File: src/rtl/cook_timer_if.sv
// Keypad, magnetron-controller and display signals of the cooking timer.
// The master side is the controller/keypad; the slave side is the timer.
interface cook_timer_if;
    logic       clearn;
    logic       key_valid;
    logic [3:0] key_digit;
    logic       mag_on;
    logic [3:0] min_tens;
    logic [3:0] min_ones;
    logic [3:0] sec_tens;
    logic [3:0] sec_ones;
    logic       timer_done;
    logic       sec_tick;
    logic       done_pulse;

    modport master (
        output clearn, key_valid, key_digit, mag_on,
        input  min_tens, min_ones, sec_tens, sec_ones, timer_done, sec_tick, done_pulse
    );

    modport slave (
        input  clearn, key_valid, key_digit, mag_on,
        output min_tens, min_ones, sec_tens, sec_ones, timer_done, sec_tick, done_pulse
    );
endinterface

File: src/rtl/cook_timer.sv
// MM:SS BCD countdown timer: keypad digits shift in while idle, and a prescaler
// decrements the time once per second while the magnetron is on.
module cook_timer #(
    parameter int TICKS_PER_SEC = 100
) (
    input  logic         clk,
    input  logic         rst,
    cook_timer_if.slave  bus
);
    localparam int             PW   = (TICKS_PER_SEC > 2) ? $clog2(TICKS_PER_SEC) : 1;
    localparam logic [PW-1:0]  LAST = PW'(TICKS_PER_SEC - 1);

    logic [3:0]    r_min_tens, r_min_ones, r_sec_tens, r_sec_ones;
    logic [PW-1:0] r_presc;
    logic          r_sec_tick, r_done_pulse;

    logic          w_zero, w_run, w_wrap, w_key_ok;
    logic          w_b0, w_b1, w_b2;
    logic [3:0]    w_dec_min_tens, w_dec_min_ones, w_dec_sec_tens, w_dec_sec_ones;
    logic          w_dec_zero;

    assign w_zero   = (r_min_tens == 4'd0) && (r_min_ones == 4'd0) &&
                      (r_sec_tens == 4'd0) && (r_sec_ones == 4'd0);
    assign w_run    = bus.mag_on && !w_zero;
    assign w_wrap   = w_run && (r_presc == LAST);
    assign w_key_ok = bus.key_valid && (bus.key_digit <= 4'd9) && !bus.mag_on;

    // Borrow chain; sec_tens above 5 simply decrements, so 00:90 becomes 00:89.
    assign w_b0 = (r_sec_ones == 4'd0);
    assign w_b1 = w_b0 && (r_sec_tens == 4'd0);
    assign w_b2 = w_b1 && (r_min_ones == 4'd0);

    assign w_dec_sec_ones = w_b0 ? 4'd9 : r_sec_ones - 4'd1;
    assign w_dec_sec_tens = !w_b0 ? r_sec_tens : (w_b1 ? 4'd5 : r_sec_tens - 4'd1);
    assign w_dec_min_ones = !w_b1 ? r_min_ones : (w_b2 ? 4'd9 : r_min_ones - 4'd1);
    assign w_dec_min_tens = !w_b2 ? r_min_tens : r_min_tens - 4'd1;

    assign w_dec_zero = (w_dec_min_tens == 4'd0) && (w_dec_min_ones == 4'd0) &&
                        (w_dec_sec_tens == 4'd0) && (w_dec_sec_ones == 4'd0);

    always_ff @(posedge clk or posedge rst) begin
        if (rst) begin
            r_min_tens   <= 4'd0;
            r_min_ones   <= 4'd0;
            r_sec_tens   <= 4'd0;
            r_sec_ones   <= 4'd0;
            r_presc      <= '0;
            r_sec_tick   <= 1'b0;
            r_done_pulse <= 1'b0;
        end else if (!bus.clearn) begin
            r_min_tens   <= 4'd0;
            r_min_ones   <= 4'd0;
            r_sec_tens   <= 4'd0;
            r_sec_ones   <= 4'd0;
            r_presc      <= '0;
            r_sec_tick   <= 1'b0;
            r_done_pulse <= 1'b0;
        end else begin
            r_sec_tick   <= 1'b0;
            r_done_pulse <= 1'b0;
            if (w_wrap) begin
                r_presc      <= '0;
                r_min_tens   <= w_dec_min_tens;
                r_min_ones   <= w_dec_min_ones;
                r_sec_tens   <= w_dec_sec_tens;
                r_sec_ones   <= w_dec_sec_ones;
                r_sec_tick   <= 1'b1;
                r_done_pulse <= w_dec_zero;
            end else if (w_run) begin
                r_presc <= r_presc + PW'(1);
            end else if (w_key_ok) begin
                // Prescaler is untouched so a paused partial second survives key entry.
                r_min_tens <= r_min_ones;
                r_min_ones <= r_sec_tens;
                r_sec_tens <= r_sec_ones;
                r_sec_ones <= bus.key_digit;
            end
        end
    end

    assign bus.min_tens   = r_min_tens;
    assign bus.min_ones   = r_min_ones;
    assign bus.sec_tens   = r_sec_tens;
    assign bus.sec_ones   = r_sec_ones;
    assign bus.timer_done = w_zero;
    assign bus.sec_tick   = r_sec_tick;
    assign bus.done_pulse = r_done_pulse;
endmodule
File: src/flat_wrapper.sv
// flat-port wrapper written by rule: the top's interface ports become plain ports
module cook_timer_flat 
#(
    parameter int TICKS_PER_SEC = 100
)
  (clk, rst, bus_clearn, bus_key_valid, bus_key_digit, bus_mag_on, bus_min_tens, bus_min_ones, bus_sec_tens, bus_sec_ones, bus_timer_done, bus_sec_tick, bus_done_pulse);
  cook_timer_if bus_i ();
  input  logic clk;
  input  logic rst;
  input wire logic [$bits(bus_i.clearn)-1:0] bus_clearn;
  input wire logic [$bits(bus_i.key_valid)-1:0] bus_key_valid;
  input wire logic [$bits(bus_i.key_digit)-1:0] bus_key_digit;
  input wire logic [$bits(bus_i.mag_on)-1:0] bus_mag_on;
  output wire logic [$bits(bus_i.min_tens)-1:0] bus_min_tens;
  output wire logic [$bits(bus_i.min_ones)-1:0] bus_min_ones;
  output wire logic [$bits(bus_i.sec_tens)-1:0] bus_sec_tens;
  output wire logic [$bits(bus_i.sec_ones)-1:0] bus_sec_ones;
  output wire logic [$bits(bus_i.timer_done)-1:0] bus_timer_done;
  output wire logic [$bits(bus_i.sec_tick)-1:0] bus_sec_tick;
  output wire logic [$bits(bus_i.done_pulse)-1:0] bus_done_pulse;
  assign bus_i.clearn = bus_clearn;
  assign bus_i.key_valid = bus_key_valid;
  assign bus_i.key_digit = bus_key_digit;
  assign bus_i.mag_on = bus_mag_on;
  assign bus_min_tens = bus_i.min_tens;
  assign bus_min_ones = bus_i.min_ones;
  assign bus_sec_tens = bus_i.sec_tens;
  assign bus_sec_ones = bus_i.sec_ones;
  assign bus_timer_done = bus_i.timer_done;
  assign bus_sec_tick = bus_i.sec_tick;
  assign bus_done_pulse = bus_i.done_pulse;
  cook_timer #(.TICKS_PER_SEC(TICKS_PER_SEC)) u_core (.clk(clk), .rst(rst), .bus(bus_i));
endmodule
File: config.mk
export PLATFORM = asap7
export DESIGN_NAME = cook_timer_flat
export DESIGN_NICKNAME = d
export VERILOG_FILES = /design/src/rtl/cook_timer_if.sv /design/src/rtl/cook_timer.sv /design/src/flat_wrapper.sv
export SDC_FILE = /design/constraint.sdc
export NUM_CORES = 1
export LEC_CHECK = 0
export ABC_AREA = 1
export ABC_CLOCK_PERIOD_IN_PS = 690
export BUFFER_PORTS_ARGS = -buffer_cell BUFx4_ASAP7_75t_R
export CORE_MARGIN = 1
export CORE_UTILIZATION = 45
export CORNER = BC
export CTS_CLUSTER_SIZE = 24
export DETAILED_ROUTE_END_ITERATION = 7
export GPL_TIMING_DRIVEN = 0
export PLACE_DENSITY = 0.63
export SYNTH_ARGS = -nofsm -noshare
export SYNTH_HDL_FRONTEND = slang
export SYNTH_SLANG_ARGS = --single-unit
File: constraint.sdc
# times in ps, capacitances in fF
create_clock -name clk -period 690 [get_ports clk]
set_input_delay 138 -clock clk [delete_from_list [all_inputs] [get_ports clk]]
set_output_delay 138 -clock clk [all_outputs]
set_load 10 [all_outputs]
==> results.json, run 1 <==
{
  "outcome": "finished, final reports clean",
  "nets": 298,
  "numCtsBuffers": 3,
  "fin_skew_ps": 4.235,
  "cts-hold-fix-buffers": 0,
  "synth_compound_area_share_pct": 19.25,
  "finalHoldViolations": 0,
  "antenna_cells": 0,
  "whs_ps": 42.59,
  "preCtsSetupSlack_ps": 349.6,
  "rows": 29,
  "synth_common_cells": "33 x NAND2x1, 32 x INVx1, 29 x NOR2x1",
  "synthArstFlopShare_pct": 100.0,
  "first_pass_iters": 3,
  "grt_max_degree": 26,
  "cellPowerDensity_nw_per_um2": 3914,
  "synth_area_leaders": "DFFASRHQNx1 32%, NAND2x1 9.7%, OAI21x1 8.6%",
  "avgViaCountPerCell": 5.853,
  "dp_cells": 342,
  "seq_area_frac_synth_pct": 31.75,
  "htree_levels": 1,
  "wl_um": 564,
  "dieWidth_um": 10.14,
  "synth_seq_cells": 25,
  "p_comb_share_pct": 43.3,
  "max-clock-path-buffers": 2,
  "p_switching_mw": 0.06121,
  "synth_cells": 234,
  "drt_iter0_drc": 29,
  "yosysTopAreaCell": "DFFASRHQNx1",
  "fin_crit_sh_pct": 56.08,
  "post-cts-setup-buffer-count": 0,
  "internal_power_mw": 0.07849,
  "gp_congestion": 0.5378,
  "finalNonFillerCells": 346,
  "grt_pass1_vias": 1972,
  "via_count": 2025,
  "final_util_pct": 56.28,
  "synth-simple-area-share_pct": 34.68,
  "min_period_ps": 387.0,
  "synth_comb_area_leader": "simple AND/OR/NAND/NOR gates",
  "synth.most_common_cell": "NAND2x1",
  "ys.flop_type": "DFFASRHQNx1",
  "area_growth_pct": 19.59,
  "slowest_stage": "DFFASRHQNx1",
  "p_sw_share_pct": 43.81,
  "nFillCells": 398,
  "rsz0062_at_grt": "false",
  "crit_path_start_kind": "flop",
  "multiInputGateArea_um2": 18.02,
  "portBuffers": 26,
  "total_leakage_power_nw": 18.69,
  "cp_data_arrival_time_ps": 249,
  "yosys.area.top_type_share_pct": 31.75,
  "clock-sinks": 25,
  "holdCritPathClass": "flop to flop",
  "ant_nets": 0,
  "grt_remaining_overflow": 0,
  "syn_area_per_cell_um2": 0.1275,
  "vdd_drop_max_uv": 1405,
  "cts_root_buffer": "BUFx2",
  "cp_cell_sequence": "NAND2x2 -> NOR2x2 -> NAND2x2 -> NOR2x1 -> NAND2x1 -> NOR2x1 -> BUFx4",
  "setup-violations-final": 0,
  "ys_warn_count": 1,
  "drc_errors": 0,
  "max_slew.worst_pin.slew_ps": 167.2,
  "place_area_um2": 35.24,
  "crit_type": "flop to output pin",
  "drv_slew": 0,
  "pin_count": 28,
  "p_seq_share_pct": 32.3,
  "final.setup.worst_slack_ps": 303.0,
  "yosys.cell_types.count": 27,
  "drv_cap": 0,
  "synth-xor-area-share_pct": 6.448,
  "post_drt_wl_per_cell_um": 1.630,
  "critical_path.max_fanout": 6,
  "place_hpwl_um": 428.5,
  "synth_fa_ha_area_share_pct": 0,
  "netlist_area_um2": 29.85,
  "final_area_um2": 35.69,
  "cts_resized": 0,
  "path_clk_slew_ps": 35,
  "power_mw": 0.1397,
  "dieArea_um2": 102.9,
  "max-slew-margin-rel_pct": 47.76,
  "fmax_mhz": 2584,
  "cp_slowest_stage_delay_ps": 61,
  "drive_gt1_share_pct": 26.39,
  "seq_area_um2": 9.477,
  "cts_tree": "done",
  "coreArea_um2": 63.42,
  "die_h_um": 10.14,
  "setup-tns-final_ps": 0,
  "cp.required_ps": 552,
  "clock_latency_ps": 39,
  "grt_pass1_wl_um": 938,
  "clkPwrFrac_pct": 24.4,
  "start_util_pct": 47.06,
  "worst_setup_path_end_kind": "output pin",
  "grtUsageTotal_pct": 7.374
}
==> power groups by stage <==
stage	sequential (mW)	clock, mW	combinational, mW
floorplan	0.0458	0	0.0501
global placement	0.0463	0	0.0606
detailed placement	0.0464	0	0.0605
CTS	0.0452	0.0340	0.0607
global route	0.0455	0.0353	0.0631
finish	0.0452	0.0341	0.0604
==> layout by cell type, fill, tap and decap left out, drive strengths merged <==
master / netlist / routed
NAND2: 36 / 36
BUF: 6 / 36
INV: 34 / 34
NOR2: 31 / 31
DFFASRHQN: 25 / 25
TIEHI: 1 / 25
OAI21: 22 / 22
AOI21: 20 / 20
XOR2: 11 / 11
AND2: 10 / 10
AND3: 9 / 9
OR2: 8 / 8
NAND3: 7 / 7
AO21: 5 / 5
OA21: 2 / 2
OR4: 2 / 2
NOR3: 1 / 1
AOI221: 1 / 1
OR5: 1 / 1
XNOR2: 1 / 1
AND4: 1 / 1
==> sequential cells by signal, indices dropped and copies added (netlist names) <==
signal / cells
u_core.bus.min_tens: 4
u_core.bus.sec_tick: 1
u_core.bus.done_pulse: 1
u_core.bus.min_ones: 4
u_core.bus.sec_ones: 4
u_core.bus.sec_tens: 4
u_core.r_presc: 7
==> worst max-delay path: cells and delay by family (launching register included) <==
| family | cells | cell delay [ps] |
|---|---|---|
| flops | 1 | 61 |
| simple gates | 6 | 117 |
| buf+inv | 1 | 29 |
==> worst paths after layout <==
kind                       slack (ps)  cells past startpoint                                from                                  to
setup / recovery                  303                      7  u_core.bus.sec_ones[0]$_DFFE_PP0P_                      bus_timer_done
setup reg to reg                  393                     11  u_core.bus.sec_ones[0]$_DFFE_PP0P_  u_core.bus.min_tens[3]$_DFFE_PP0P_
hold reg to reg                    43                      1       u_core.r_presc[5]$_DFFE_PP0P_       u_core.r_presc[5]$_DFFE_PP0P_
min in group asynchronous         141                      2                                 rst  u_core.bus.sec_ones[2]$_DFFE_PP0P_
hold / removal                     43                      1       u_core.r_presc[5]$_DFFE_PP0P_       u_core.r_presc[5]$_DFFE_PP0P_
max in group asynchronous         521                      2                                 rst     u_core.bus.done_pulse$_DFF_PP0_
==> cell type report <==
type | instances | area share (%)
repair buffers | 26 | 7.435
tie cells | 25 | 3.064
well taps | 58 | 4.739
multi-input cells | 168 | 50.49
plain buffers | 6 | 2.206
clock buffers | 4 | 1.266
flip-flops and latches | 25 | 26.55
inverters | 34 | 4.248
==> layer usage <==
| layer | track usage (%) | up-vias | wire length, um |
|---|---|---|---|
| M1 | - | 820 | - |
| M2 | 17.24 | 1126 | 244 |
| M3 | 14.33 | 65 | 267 |
| M4 | 2.311 | 14 | 37 |
| M5 | 1.986 | 0 | 14 |
| M6 | 0 | 0 | 0 |
| M7 | 0 | - | 0 |
==> kinds of logic (layout without fill, tap and decap cells) <==
| family | after synthesis | count (layout) |
|---|---|---|
| buffers and inverters | 40 | 70 |
| other | 1 | 25 |
| and+or+nand+nor | 106 | 106 |
| DFF | 25 | 25 |
| AOI/OAI and AO/OA | 50 | 50 |
| xor gates and xnor gates | 12 | 12 |
Power figures use the tool's default switching activity.
==> inputs of run 2 (changes only) <==
--- a/config.mk
+++ b/config.mk
@@ -5,8 +5,8 @@
 export SDC_FILE = /design/constraint.sdc
 export NUM_CORES = 1
 export LEC_CHECK = 0
-export ABC_AREA = 1
-export ABC_CLOCK_PERIOD_IN_PS = 690
+export ABC_AREA = 0
+export ABC_CLOCK_PERIOD_IN_PS = 400
 export BUFFER_PORTS_ARGS = -buffer_cell BUFx4_ASAP7_75t_R
 export CORE_MARGIN = 1
 export CORE_UTILIZATION = 45
@@ -14,7 +14,7 @@
 export CTS_CLUSTER_SIZE = 24
 export DETAILED_ROUTE_END_ITERATION = 7
 export GPL_TIMING_DRIVEN = 0
-export PLACE_DENSITY = 0.63
+export PLACE_DENSITY = 0.64
 export SYNTH_ARGS = -nofsm -noshare
 export SYNTH_HDL_FRONTEND = slang
 export SYNTH_SLANG_ARGS = --single-unit
==> constraint.sdc (replaced) <==
# times in ps, capacitances in fF
create_clock -name clk -period 400 [get_ports clk]
set_input_delay 80 -clock clk [delete_from_list [all_inputs] [get_ports clk]]
set_output_delay 80 -clock clk [all_outputs]
set_load 10 [all_outputs]
==> results.json, run 2 <==
{
  "ant_nets": 0,
  "avgViaCountPerCell": 6.970,
  "cts_root_buffer": "BUFx2",
  "coreArea_um2": 55.11,
  "clock_latency_ps": 38,
  "syn_area_per_cell_um2": 0.1334,
  "post_drt_wl_per_cell_um": 1.951,
  "ys.flop_type": "DFFASRHQNx1",
  "first_pass_iters": 4,
  "numCtsBuffers": 3,
  "final_area_um2": 31.68,
  "rsz0062_at_grt": "false",
  "pin_count": 28,
  "rows": 27,
  "cts-hold-fix-buffers": 0,
  "cp.buffers_inverters": 2,
  "synth.most_common_cell": "INVx1",
  "vdd_drop_max_uv": 1570,
  "final.setup.worst_slack_ps": 110.6,
  "setup-tns-final_ps": 0,
  "nFillCells": 331,
  "total_leakage_power_nw": 16.74,
  "drv_cap": 0,
  "area_growth_pct": 21.80,
  "wl_um": 593,
  "path_clk_slew_ps": 34,
  "drc_errors": 0,
  "gp_congestion": 0.5157,
  "grt_max_degree": 26,
  "grtUsageTotal_pct": 8.107,
  "yosys.cell_types.count": 36,
  "start_util_pct": 47.20,
  "setup-violations-final": 0,
  "cp_cell_sequence": "AND3x2 -> AND2x4 -> NAND3x2 -> INVx4 -> BUFx4",
  "crit_type": "flop to output pin",
  "synth_seq_cells": 25,
  "drive_gt1_share_pct": 34.40,
  "antenna_cells": 0,
  "dp_cells": 300,
  "min_from": "u_core.bus.min_tens[3]$_DFFE_PP0P_",
  "preCtsSetupSlack_ps": 131.2,
  "yosys.area.top_type_share_pct": 36.43,
  "dieArea_um2": 92.20,
  "via_count": 2119,
  "layout_common_cells": "28 x INVx1, 27 x BUFx4, 25 x DFFASRHQNx1, 25 x TIEHIx1, 13 x AND3x1",
  "fin_skew_ps": 4.796,
  "synth_area_leaders": "DFFASRHQNx1 36%, AO32x1 5.4%, INVx1 4.7%",
  "worst_setup_path_end_kind": "output pin",
  "cts_resized": 0,
  "max-clock-path-buffers": 2,
  "nets": 260,
  "dieWidth_um": 9.602,
  "synth_common_cells": "28 x INVx1, 25 x DFFASRHQNx1, 13 x AND3x1",
  "max_slew.worst_pin.slew_ps": 158.8,
  "cp_slowest_stage_delay_ps": 61,
  "final_common_cell": "INVx1",
  "cp.required_ps": 320,
  "grt_pass1_wl_um": 933,
  "cp_top_family": "simple AND/OR/NAND/NOR gates",
  "cts_tree": "done",
  "holdCritPathClass": "flop to flop",
  "whs_ps": 53.37,
  "max-slew-margin-rel_pct": 50.37,
  "place_area_um2": 31.39,
  "grt_pass1_vias": 1906,
  "grt_remaining_overflow": 0,
  "largest-register": "u_core.r_presc",
  "clock-sinks": 25,
  "outcome": "finished, final reports clean",
  "synthArstFlopShare_pct": 100.0,
  "min_period_ps": 289.4,
  "critical_path.max_fanout": 8,
  "finalHoldViolations": 0,
  "largest_reg_flops": 7,
  "crit_path_start_kind": "flop",
  "netlist_area_um2": 26.01,
  "synth_cells": 195,
  "cellPowerDensity_nw_per_um2": 6283,
  "die_h_um": 9.602,
  "reg2reg_from": "u_core.bus.sec_ones[0]$_DFFE_PP0P_",
  "portBuffers": 27,
  "seq_area_frac_synth_pct": 36.43,
  "slowest_stage": "DFFASRHQNx1",
  "place_hpwl_um": 443.5,
  "fin_crit_sh_pct": 72.35,
  "ys_warn_count": 1,
  "finalNonFillerCells": 304,
  "fmax_mhz": 3455,
  "cp_data_arrival_time_ps": 209,
  "power_mw": 0.1991,
  "post-cts-setup-buffer-count": 0,
  "htree_levels": 1,
  "startpoint": "u_core.bus.sec_tens[1]$_DFFE_PP0P_",
  "drv_slew": 0,
  "drt_iter0_drc": 41,
  "yosysTopAreaCell": "DFFASRHQNx1",
  "final_util_pct": 57.49
}
-- run 2: final timing paths --
kind                                                            to  slack (ps)  cells past startpoint
worst min register to register  u_core.bus.min_tens[3]$_DFFE_PP0P_          53                      2
max in group asynchronous       u_core.bus.sec_ones[2]$_DFFE_PP0P_         290                      2
worst max register to register  u_core.bus.sec_ones[2]$_DFFE_PP0P_         149                      8
worst max-delay path                                bus_timer_done         111                      5
worst min-delay path            u_core.bus.min_tens[3]$_DFFE_PP0P_          53                      2
min in group asynchronous       u_core.bus.min_tens[3]$_DFFE_PP0P_          82                      2
-- run 2: per-layer routing --
metal  routed length [um]  global-route usage (%)  vias to the layer above
M5                     12                   1.715                        0
M4                     62                   2.327                       17
M6                      0                       0                        0
M3                    271                   14.99                      121
M1                      -                       -                      790
M2                    247                   20.57                     1191
M7                      0                       0                        -
-- run 2: report_power, final --
part           switching (mW)  internal, mW  total [mW]
logic                  0.0479        0.0365      0.0844
registers             0.00715        0.0644      0.0716
clock network          0.0296        0.0135      0.0431
-- run 2: layout make-up --
type / count / area, um2 / share of cell area [%]
repair buffers: 27 / 2.756 / 8.698
plain buffers: 9 / 0.7436 / 2.347
flip-flops and latches: 25 / 9.477 / 29.91
clock buffers: 4 / 0.2916 / 0.9204
well taps: 54 / 1.575 / 4.970
tie cells: 25 / 1.094 / 3.451
inverters: 29 / 1.312 / 4.142
multi-input cells: 131 / 14.43 / 45.56
-- run 2: logic make-up (layout without fill, tap and decap cells) --
family	count (synthesis)	count (layout)	synth area share, %
other cells	1	25	0.1682
simple gates	72	72	28.48
flops	25	25	36.43
xor+xnor	8	8	4.933
buf+inv	38	69	7.904
compound gates	51	51	22.09
-- run 2: worst min-delay path, cell delays in order (launching register included) --
cell and delay (ps):
DFFASRHQNx1 46, INVx1 8, AO32x1 15
